--- config.mk ---
export PLATFORM = asap7
export DESIGN_NAME = sap_clock_ctrl
export DESIGN_NICKNAME = d
export VERILOG_FILES = /design/src/rtl/sap_clock_ctrl.sv
export SDC_FILE = /design/constraint.sdc
export NUM_CORES = 1
export LEC_CHECK = 0
export BUFFER_PORTS_ARGS = -buffer_cell BUFx2_ASAP7_75t_R
export CAP_MARGIN = 25
export CORE_ASPECT_RATIO = 1.4
export CORE_MARGIN = 2
export CORE_UTILIZATION = 28
export CORNER = TC
export DETAILED_ROUTE_END_ITERATION = 8
export HOLD_SLACK_MARGIN = 2.0
export PLACE_DENSITY = 0.57
export SYNTH_ARGS = -nofsm -noshare
export SYNTH_HDL_FRONTEND = slang
export SYNTH_SLANG_ARGS = --single-unit
export TNS_END_PERCENT = 5
--- constraint.sdc ---
# times in ps, capacitances in fF
create_clock -name clk -period 760 [get_ports clk]
set_input_delay 38 -clock clk [delete_from_list [all_inputs] [get_ports clk]]
set_output_delay 38 -clock clk [all_outputs]
set_load 5 [all_outputs]
--- src/rtl/sap_clock_ctrl.sv ---
// SAP computer clock control: debounced single-step button, auto divider,
// halt handling and one-cycle clock-enable ticks with front-panel status.
module sap_clock_ctrl #(
    parameter int DIV_WIDTH       = 16,
    parameter int DEBOUNCE_CYCLES = 8,
    parameter int COUNT_WIDTH     = 8
) (
    input  logic                   clk,
    input  logic                   reset,
    input  logic                   auto_mode,
    input  logic                   step_btn,
    input  logic                   halt,
    input  logic [DIV_WIDTH-1:0]   div_period,
    output logic                   clk_en,
    output logic                   sap_clk,
    output logic                   halted,
    output logic                   step_level,
    output logic [COUNT_WIDTH-1:0] tick_count
);
    localparam int DB_W = (DEBOUNCE_CYCLES > 1) ? $clog2(DEBOUNCE_CYCLES) : 1;
    localparam logic [DB_W-1:0] DB_MAX = DB_W'(DEBOUNCE_CYCLES - 1);

    logic [1:0]           btn_sync, mode_sync;
    logic                 btn_s, mode_s, mode_q, level_q;
    logic [DB_W-1:0]      db_cnt;
    logic [DIV_WIDTH-1:0] div, div_nxt;
    logic                 mode_chg, step_req, stop, div_hit, tick;

    assign btn_s  = btn_sync[1];
    assign mode_s = mode_sync[1];

    // A step request lives for exactly the one cycle after step_level rises;
    // halt or a mode change in that cycle simply discards it.
    always_comb begin
        mode_chg = mode_s ^ mode_q;
        step_req = step_level & ~level_q;
        stop     = halt | halted;
        div_hit  = (div == div_period);
        tick     = ~stop & ~mode_chg & (mode_s ? div_hit : step_req);
        div_nxt  = div + DIV_WIDTH'(1);
        if (stop || !mode_s || mode_chg || div_hit)
            div_nxt = '0;
    end

    always_ff @(posedge clk) begin
        if (reset) begin
            btn_sync   <= '0;
            mode_sync  <= '0;
            mode_q     <= 1'b0;
            level_q    <= 1'b0;
            step_level <= 1'b0;
            db_cnt     <= '0;
            div        <= '0;
            clk_en     <= 1'b0;
            sap_clk    <= 1'b0;
            halted     <= 1'b0;
            tick_count <= '0;
        end else begin
            btn_sync  <= {btn_sync[0], step_btn};
            mode_sync <= {mode_sync[0], auto_mode};
            mode_q    <= mode_s;
            level_q   <= step_level;

            // Level is accepted only after DEBOUNCE_CYCLES consecutive differing samples.
            if (btn_s == step_level) begin
                db_cnt <= '0;
            end else if (db_cnt == DB_MAX) begin
                db_cnt     <= '0;
                step_level <= btn_s;
            end else begin
                db_cnt <= db_cnt + DB_W'(1);
            end

            div        <= div_nxt;
            clk_en     <= tick;
            sap_clk    <= sap_clk ^ tick;
            tick_count <= tick_count + COUNT_WIDTH'(tick);
            if (halt)
                halted <= 1'b1;
        end
    end
endmodule

==> metrics.yaml, run 1 <==
finish:
  layout-drive-gt1-share: 0.388
  stdcell_area_um2: 30.6
  area.growth.synth_to_final_pct: 23.0
  fin_cells: 299
  nets: 239
  final_core_util: 0.359
  antenna_cells: 0
sta:
  worst_slew_pin_slew_ps: 113
  fin_crit_sh: 0.451
  hold_violations: 0
  fin_skew_ps: 3.42
  fin_crit_ps: 343
  max_freq_mhz: 2920
  drv_slew: 0
  setup_viol: 0
  slew_headroom: 0.646
  rsz0062_at_grt: "false"
  timing.setup.tns_ps: 0
drt:
  wl_um: 452
  wl_m2_um: 187
  num_vias: 1608
  route.m3.wl_um: 214
  route.m4.wl_um: 31
  viasPerCell: 5.38
  drt_iter0_drc: 46
  wl_per_cell_um: 1.51
  drtAntennaViolNets: 0
  drtPass1Iterations: 2
  drc: 0
hold_path:
  worstHoldPathType: "primary input to flip-flop"
yosys:
  yosysUniqueCellTypes: 22
  synth_top_area_cell: "DFFHQNx1"
  ys_ff_latch: 37
  yosys.cell_count.top_type: "DFFHQNx1"
  synth_cells: 180
  syn-cell-area_um2: 24.9
  synth_common_cells: "DFFHQNx1, AND3x1, INVx1"
  synth_flop_cell: "DFFHQNx1"
  yosys-top-cells-area: "DFFHQNx1, XNOR2x2, AND3x1"
  synth_top_area_frac: 0.434
  yosysWarnings: 1
  avgSynthCellArea_um2: 0.138
  yosysSeqAreaShare: 0.434
  synthArstFlopShare: 0
  syn-num-nets: 201
critical_path:
  slowest_delay_ps: 74
  endpoint_kind: "flip-flop"
  crit_chain: "OR5x1 -> OR5x1 -> OR3x1 -> OR2x2 -> XOR2x2 -> AND2x2"
  crit_type: "flip-flop to flip-flop"
  crit_path_frequent_cell: "OR5x1"
  cp_data_arrival_time_ps: 388
  startpoint: "div[0]"
  rr_worst_depth: 6
  reg2reg_to: "div[14]"
  cp_max_fo: 6
  cp-start-kind: "flip-flop"
  regToRegSetupSlack_ps: 417
  cp_slowest_cell: "DFFHQNx1"
  required_ps: 805
  regToRegStartpoint: "div[0]"
  crit_path_end: "div[14]"
grt:
  grt_pass1_wl_um: 746
  grt_start_max_net_pins: 17
  grt_use_total: 0.0317
  grt_overflow: 0
  grt_pass1_vias: 1560
clocking:
  htreeDepth: 2
  clk_path_buf_depth: 2
  cts.sinks: 37
  cts_buffers: 5
  clock_latency_ps: 56
  path_clk_slew_ps: 25
  cts_root_buf: "BUFx4"
  hold_buffers: 2
  cts-resized-gates: 0
  cts_setup_buffers: 0
  cts_tree: "built"
floorplan:
  core-area_um2: 85.1
  die_y_um: 15.2
  die_x_um: 12.0
  start_util: 0.292
  rows: 40
  die-area_um2: 181
  io_pins: 33
place:
  place_area_um2: 29.3
  hpwl_um: 366
  io_buffers: 32
  place.gp.congestion: 0.530
  placed_cells: 289
job:
  drv_cap: 0
power_and_ir_drop:
  power.density_mw_per_mm2: 3680
  ir_worst_vdd_mv: 1.40
  p_total_w: 0.000113
  p_leak_nw: 26.0
run_status:
  status: "completed"
-- flip-flops by register name (all words and copies together), names as in the netlist --
register    flops
div            16
tick_count      8
db_cnt          3
btn_sync        2
mode_sync       2
clk_en          1
halted          1
level_q         1
mode_q          1
sap_clk         1
step_level      1
-- routing by layer --
layer	vias to the layer above	share of wire	global-route usage
M6	0	0	0
M2	842	0.41	0.0664
M7	-	0	0
M4	22	0.069	0.0169
M3	57	0.47	0.0603
M1	687	-	-
M5	0	0.040	0.0118
-- layout by cell type (no fill, tap or decap), drive strengths merged, types with 2 or more instances in the layout --
cell	instances
NOR2	10
OR2	5
AND4	4
OR4	3
OAI21	7
OA21	2
OR5	6
AO21	6
DFFHQN	37
AND2	9
NAND2	8
XNOR2	16
INV	20
BUF	40
AND3	21
XOR2	6
OR3	13
OA211	3
-- worst max-delay path: cells and delay by family, from the launching register on --
| kind | cells | cell delay [ps] |
|---|---|---|
| flops | 1 | 74 |
| simple gates | 5 | 221 |
| xor+xnor | 1 | 35 |
-- kinds of logic (layout without fill, tap and decap cells) --
logic type / Yosys count / count (layout) / share of synthesized area
buffers and inverters: 21 / 60 / 0.0404
DFF: 37 / 37 / 0.434
xor gates and xnor gates: 22 / 22 / 0.142
and+or+nand+nor: 80 / 80 / 0.294
AOI/OAI and AO/OA: 20 / 20 / 0.0902
-- through the flow --
| step | setup WS [ps] | hold slack (ps) |
|---|---|---|
| 2_1_floorplan | 433 | 44.0 |
| 3_3_place_gp | 420 | 49.6 |
| 3_5_place_dp | 417 | 49.6 |
| 4_1_cts | 417 | 6.07 |
| 5_1_grt | 409 | 4.84 |
| 6_report | 417 | 6.68 |
-- report_power, final --
group	switching [W]	total (W)	internal, W
logic	0.00000287	0.00000680	0.00000391
clock network	0.0000216	0.0000480	0.0000263
registers	0.000000339	0.0000580	0.0000576
-- worst min path at each step --
stage                 start            to  slack (ps)  cells after the start
6_report              reset   btn_sync[1]           7                      2
5_1_grt               reset   btn_sync[1]           5                      2
4_1_cts               reset   btn_sync[1]           6                      2
3_5_place_dp   mode_sync[0]  mode_sync[1]          50                      1
3_3_place_gp    btn_sync[0]   btn_sync[1]          50                      1
2_1_floorplan      step_btn   btn_sync[0]          44                      1
-- area by class of cell --
type,instances,area (um^2)
clock buffers,6,0.948
clock inverters,2,0.175
fillers,419,54.5
inverters,18,0.787
multi-input cells,122,13.1
flip-flops and latches,37,10.8
well taps,80,2.33
repair buffers,34,2.48
No activity file was read; power rests on OpenSTA's default activity.
==> run 2: changes to the inputs <==
- ABC_AREA: unset -> 1
- PLACE_DENSITY: 0.57 -> 0.58
- clock period: 760 -> 280 ps (I/O delays scaled with it)
==> run 2 against run 1 <==
  * Largest power group unchanged
  * Worst hold slack gained 0.49 ps
  * Clock power grew to 2.8 times the previous value
  * Routed wire length grew 16%
==> metrics.yaml, run 2 <==
yosys:
  syn-cell-area_um2: 31.1
  synth_simple_gate_area_frac: 0.359
  yosysUniqueCellTypes: 28
  yosysWarnings: 1
  synth_xor_area_frac: 0.140
  yosys.cell_count.top_type: "DFFHQNx1"
  synth_top_area_frac: 0.347
  synth_comb_area_leader: "simple AND/OR/NAND/NOR gates"
  avgSynthCellArea_um2: 0.132
  synth_cells: 236
  synth_flop_cell: "DFFHQNx1"
  synthAdderAreaFrac: 0
  synthArstFlopShare: 0
  synth_compound_area_frac: 0.0873
  yosysSeqAreaShare: 0.347
  synth_top_area_cell: "DFFHQNx1"
  syn-num-nets: 257
  synth_common_cells: "DFFHQNx1, INVx1, NAND2x1"
  yosys-top-cells-area: "DFFHQNx1, XOR2x2, NAND2x1"
  ys_ff_latch: 37
power_and_ir_drop:
  p_comb_frac: 0.100
  power.share.sequential: 0.491
  p_switching_w: 0.0000717
  ir_worst_vdd_mv: 3.50
  p_leak_nw: 33.9
  power.density_mw_per_mm2: 8200
  p_int_w: 0.000250
  p_clk_frac: 0.409
  swShare: 0.223
finish:
  area.growth.synth_to_final_pct: 26.3
  reg_top3: "div: 16 flops, tick_count: 8 flops, db_cnt: 3 flops"
  largest_register_ff_count: 16
  most-common-layout-cells: "BUFx2, DFFHQNx1, INVx1, NAND2x1, NOR2x1"
  stdcell_area_um2: 39.2
  regMostFlops: "div"
  nets: 321
  antenna_cells: 0
  layout_commonest_cell: "BUFx2"
  layout-drive-gt1-share: 0.425
sta:
  drv_slew: 0
  rsz0062_at_grt: "true"
  fin_crit_sh: 0.959
  fin_crit_ps: 269
  hold_violations: 0
  setup_viol: 0
  slew_headroom: 0.759
  whs_ps: 7.17
  worst_slew_pin_slew_ps: 77.0
  max_freq_mhz: 3720
  fin_skew_ps: 3.07
  timing.setup.tns_ps: 0
critical_path:
  crit_type: "flip-flop to flip-flop"
  cp_max_fo: 4
  cp_data_arrival_time_ps: 312
  rr_worst_depth: 9
  cp-start-kind: "flip-flop"
  required_ps: 324
  endpoint_kind: "flip-flop"
clocking:
  cts_root_buf: "BUFx4"
  cts.sinks: 37
  cts_tree: "built"
  path_clk_slew_ps: 24
  htreeDepth: 2
  clk_path_buf_depth: 2
  clock_latency_ps: 56
  cts_buffers: 5
grt:
  grt_pass1_vias: 1966
  grt_overflow: 0
  grt_start_max_net_pins: 14
  grt_pass1_wl_um: 874
  grt_use_total: 0.0321
place:
  place_area_um2: 37.4
  io_buffers: 32
  hpwl_um: 443
  place.gp.congestion: 0.514
floorplan:
  die_x_um: 12.9
  rows: 45
  die_y_um: 16.5
  io_pins: 33
  die-area_um2: 212
  core-area_um2: 107
  start_util: 0.291
drt:
  drtAntennaViolNets: 0
  num_vias: 1922
  drt_iter0_drc: 49
  viasPerCell: 4.92
  wl_um: 524
  drc: 0
  wl_per_cell_um: 1.34
  drtPass1Iterations: 3
run_status:
  status: "completed"
hold_path:
  hold_depth: 3
  worstHoldPathType: "primary input to flip-flop"
job:
  drv_cap: 0
==> run 2: changes by cell type after synthesis, moves of 8 or more <==
cell and delta:
NAND2x1 +22, INVx1 +16, NOR2x1 +15, OR3x1 -12
XOR2x2 +11, XNOR2x2 -8
==> run 2: worst max-delay path, stage by stage (launching register included) <==
cell and delay, ps:
DFFHQNx1 71, XOR2x2 35, NAND2x1 12, NOR2x1 13
NAND2x1 13, OAI21x1 18, NAND3x2 30, NOR2x2 20
XOR2x1 31, NOR2x2 11
==> run 2: power groups by stage <==
stage	Clock, W	Sequential [W]	Combinational (W)
after detailed placement	0	0.000165	0.0000305
final	0.000132	0.000158	0.0000321
after CTS	0.000134	0.000158	0.0000322
after floorplan	0	0.000165	0.0000212
after global routing	0.000139	0.000158	0.0000337
after global placement	0	0.000165	0.0000303
==> run 2: repair_timing <==
action	4_1_cts	5_1_grt
hold buffers	7	0
resized for setup	0	2
setup buffers	0	2
hold endpoints to repair	11	0
endpoints found under the setup margin	0	4
==> run 2: worst paths after layout <==
path	start	end	slack, ps
worst max register to register	div[0]	tick_count[2]	11
worst min-delay path	reset	tick_count[4]	7
worst min register to register	btn_sync[0]	btn_sync[1]	48
worst max-delay path	div[0]	tick_count[2]	11
==> run 2: logic make-up (layout without fill, tap and decap cells) <==
kind of cell / after synthesis / in the layout
xor+xnor: 27 / 27
flops: 37 / 37
compound gates: 25 / 25
simple gates: 106 / 106
buf+inv: 41 / 106
==> run 2: layout make-up <==
type,count,area (um^2)
fillers,549,67.7
flip-flops and latches,37,10.8
multi-input cells,158,18.2
inverters,38,1.74
well taps,90,2.62
clock inverters,1,0.0729
repair buffers,60,4.74
clock buffers,7,1.06
==> run 2: layer usage <==
layer,vias to the layer above,global-route usage,routed length (um)
M1,848,-,-
M2,1008,0.0625,197
M3,50,0.0639,255
M4,16,0.0135,39
M5,0,0.0174,31
M6,0,0,0
M7,-,0,0
==> run 2: through the flow <==
stage                     setup WS (ps)  cells   util  total power (W)
after floorplan                  0.0601    236      -         0.000186
after global placement             10.7    374  0.349         0.000195
after detailed placement           8.67    374  0.349         0.000195
after CTS                          5.61    389  0.365         0.000325
after global routing              -2.46    391  0.367         0.000331
final                              11.5    391  0.367         0.000322
==> run 3: changes to the inputs <==
- RECOVER_POWER: unset -> 100
==> run 3 against run 2 <==
  * Fmax hardly changed
  * Final area is 0.11% lower
  * Combinational power hardly changed
  * Clock skew stayed put
  * Global-route usage stayed put
==> metrics.yaml, run 3 (synthesized netlist as in run 2, its figures left out) <==
finish:
  nets: 321
  reg_top3: "div: 16 flops, tick_count: 8 flops, db_cnt: 3 flops"
  regMostFlops: "div"
  layout_commonest_cell: "BUFx2"
  largest_register_ff_count: 16
  antenna_cells: 0
  stdcell_area_um2: 39.2
  layout-drive-gt1-share: 0.422
  area.growth.synth_to_final_pct: 26.2
  most-common-layout-cells: "BUFx2, DFFHQNx1, INVx1, NAND2x1, NOR2x1"
sta:
  drv_slew: 0
  timing.setup.tns_ps: 0
  fin_skew_ps: 3.07
  fin_crit_ps: 269
  rsz0062_at_grt: "true"
  fin_crit_sh: 0.959
  setup_viol: 0
  hold_violations: 0
  slew_headroom: 0.759
  worst_slew_pin_slew_ps: 77.0
  whs_ps: 7.17
  max_freq_mhz: 3720
drt:
  viasPerCell: 4.91
  num_vias: 1921
  drtPass1Iterations: 3
  wl_um: 524
  route.m3.wl_um: 255
  drc: 0
  wl_m2_um: 197
  wl_per_cell_um: 1.34
  route.m4.wl_um: 39
  drtAntennaViolNets: 0
  drt_iter0_drc: 50
critical_path:
  crit_type: "flip-flop to flip-flop"
  slowest_delay_ps: 67
  crit_path_frequent_cell: "NOR2x2"
  cp_max_fo: 4
  cp_data_arrival_time_ps: 312
  crit_chain: "AND2x2 -> OA211x2 -> NAND2x1 -> INVx2 -> NAND3x2 -> NOR2x2 -> XOR2x1 -> NOR2x2"
  crit_buf_inv: 1
  reg2reg_to: "tick_count[2]"
  endpoint_kind: "flip-flop"
  cp-start-kind: "flip-flop"
  regToRegStartpoint: "mode_sync[1]"
  startpoint: "mode_sync[1]"
  cp_slowest_cell: "DFFHQNx1"
  regToRegSetupSlack_ps: 11
  worst-path-stages: 8
  path_delay_family: "simple AND/OR/NAND/NOR gates"
  required_ps: 324
  rr_worst_depth: 8
  crit_path_end: "tick_count[2]"
floorplan:
  die_x_um: 12.9
  start_util: 0.291
  die-area_um2: 212
  rows: 45
  die_y_um: 16.5
  core-area_um2: 107
  io_pins: 33
grt:
  use_m4: 0.0135
  use_m2: 0.0625
  grt-busiest-layer: "M3"
  grtUsagem3: 0.0639
  grt_overflow: 0
  grt_pass1_vias: 1966
  grt_start_max_net_pins: 14
  grt_use_total: 0.0321
  grt_pass1_wl_um: 874
clocking:
  cts_root_buf: "BUFx4"
  cts_tree: "built"
  htreeDepth: 2
  cts_buffers: 5
  clock_latency_ps: 56
  clk_path_buf_depth: 2
  cts.sinks: 37
  path_clk_slew_ps: 24
power_and_ir_drop:
  p_clk_frac: 0.409
  power.density_mw_per_mm2: 8200
  p_comb_frac: 0.099
  p_switching_w: 0.0000716
  p_leak_nw: 33.8
  power.share.sequential: 0.491
  p_int_w: 0.000250
  ir_worst_vdd_mv: 3.50
  swShare: 0.223
place:
  place.gp.congestion: 0.514
  place_area_um2: 37.4
  io_buffers: 32
  hpwl_um: 443
hold_path:
  worstHoldPathType: "primary input to flip-flop"
run_status:
  status: "completed"
job:
  drv_cap: 0
-- run 3: changes by cell type in the layout (fill, tap and decap cells not counted) --
cell	change
BUFx2	+2
BUFx3	-2
INVx1	+1
INVx2	-1
-- run 3: cell type report --
class / instances / area, um^2
clock inverters: 1 / 0.0729
flip-flops and latches: 37 / 10.8
fillers: 550 / 67.7
multi-input cells: 158 / 18.2
clock buffers: 7 / 1.06
well taps: 90 / 2.62
repair buffers: 60 / 4.71
inverters: 38 / 1.72
-- run 3: how the worst min path moves through the flow --
| stage | from | to | slack [ps] | cells past startpoint |
|---|---|---|---|---|
| 3_3_place_gp | step_btn | btn_sync[0] | 38 | 2 |
| 2_1_floorplan | reset | mode_q | 19 | 1 |
| 3_5_place_dp | auto_mode | mode_sync[0] | 39 | 2 |
| 4_1_cts | reset | tick_count[7] | 6 | 3 |
| 6_report | reset | tick_count[4] | 7 | 3 |
| 5_1_grt | auto_mode | mode_sync[0] | 7 | 4 |
-- run 3: repair_timing --
item	4_1_cts	5_1_grt
setup buffers	0	2
endpoints found under the setup margin	0	4
resized for setup	0	2
hold buffers	7	0
endpoints found under the hold margin	11	0
-- run 3: power by group through the flow --
stage               Combinational [W]  Sequential [W]  Clock (W)
detailed placement          0.0000305        0.000165          0
CTS                         0.0000322        0.000158   0.000134
global route                0.0000336        0.000158   0.000139
finish                      0.0000320        0.000158   0.000132
global placement            0.0000303        0.000165          0
floorplan                   0.0000212        0.000165          0
-- run 3: metrics by stage --
step	std cells	setup WS, ps	utilization	power, W
2_1_floorplan	236	0.0601	-	0.000186
3_3_place_gp	374	10.7	0.349	0.000195
3_5_place_dp	374	8.67	0.349	0.000195
4_1_cts	389	5.61	0.365	0.000325
5_1_grt	391	-2.46	0.367	0.000331
6_report	391	11.4	0.367	0.000322
-- run 3: layer usage --
layer,vias up,part of all wire
M2,1007,0.38
M6,0,0
M5,0,0.059
M4,16,0.074
M7,-,0
M3,50,0.49
M1,848,-
-- run 3: tightest hold or removal path, delay by kind of cell --
kind                   cells  cell delay (ps)
AOI/OAI and AO/OA          1               14
buffers and inverters      2               49
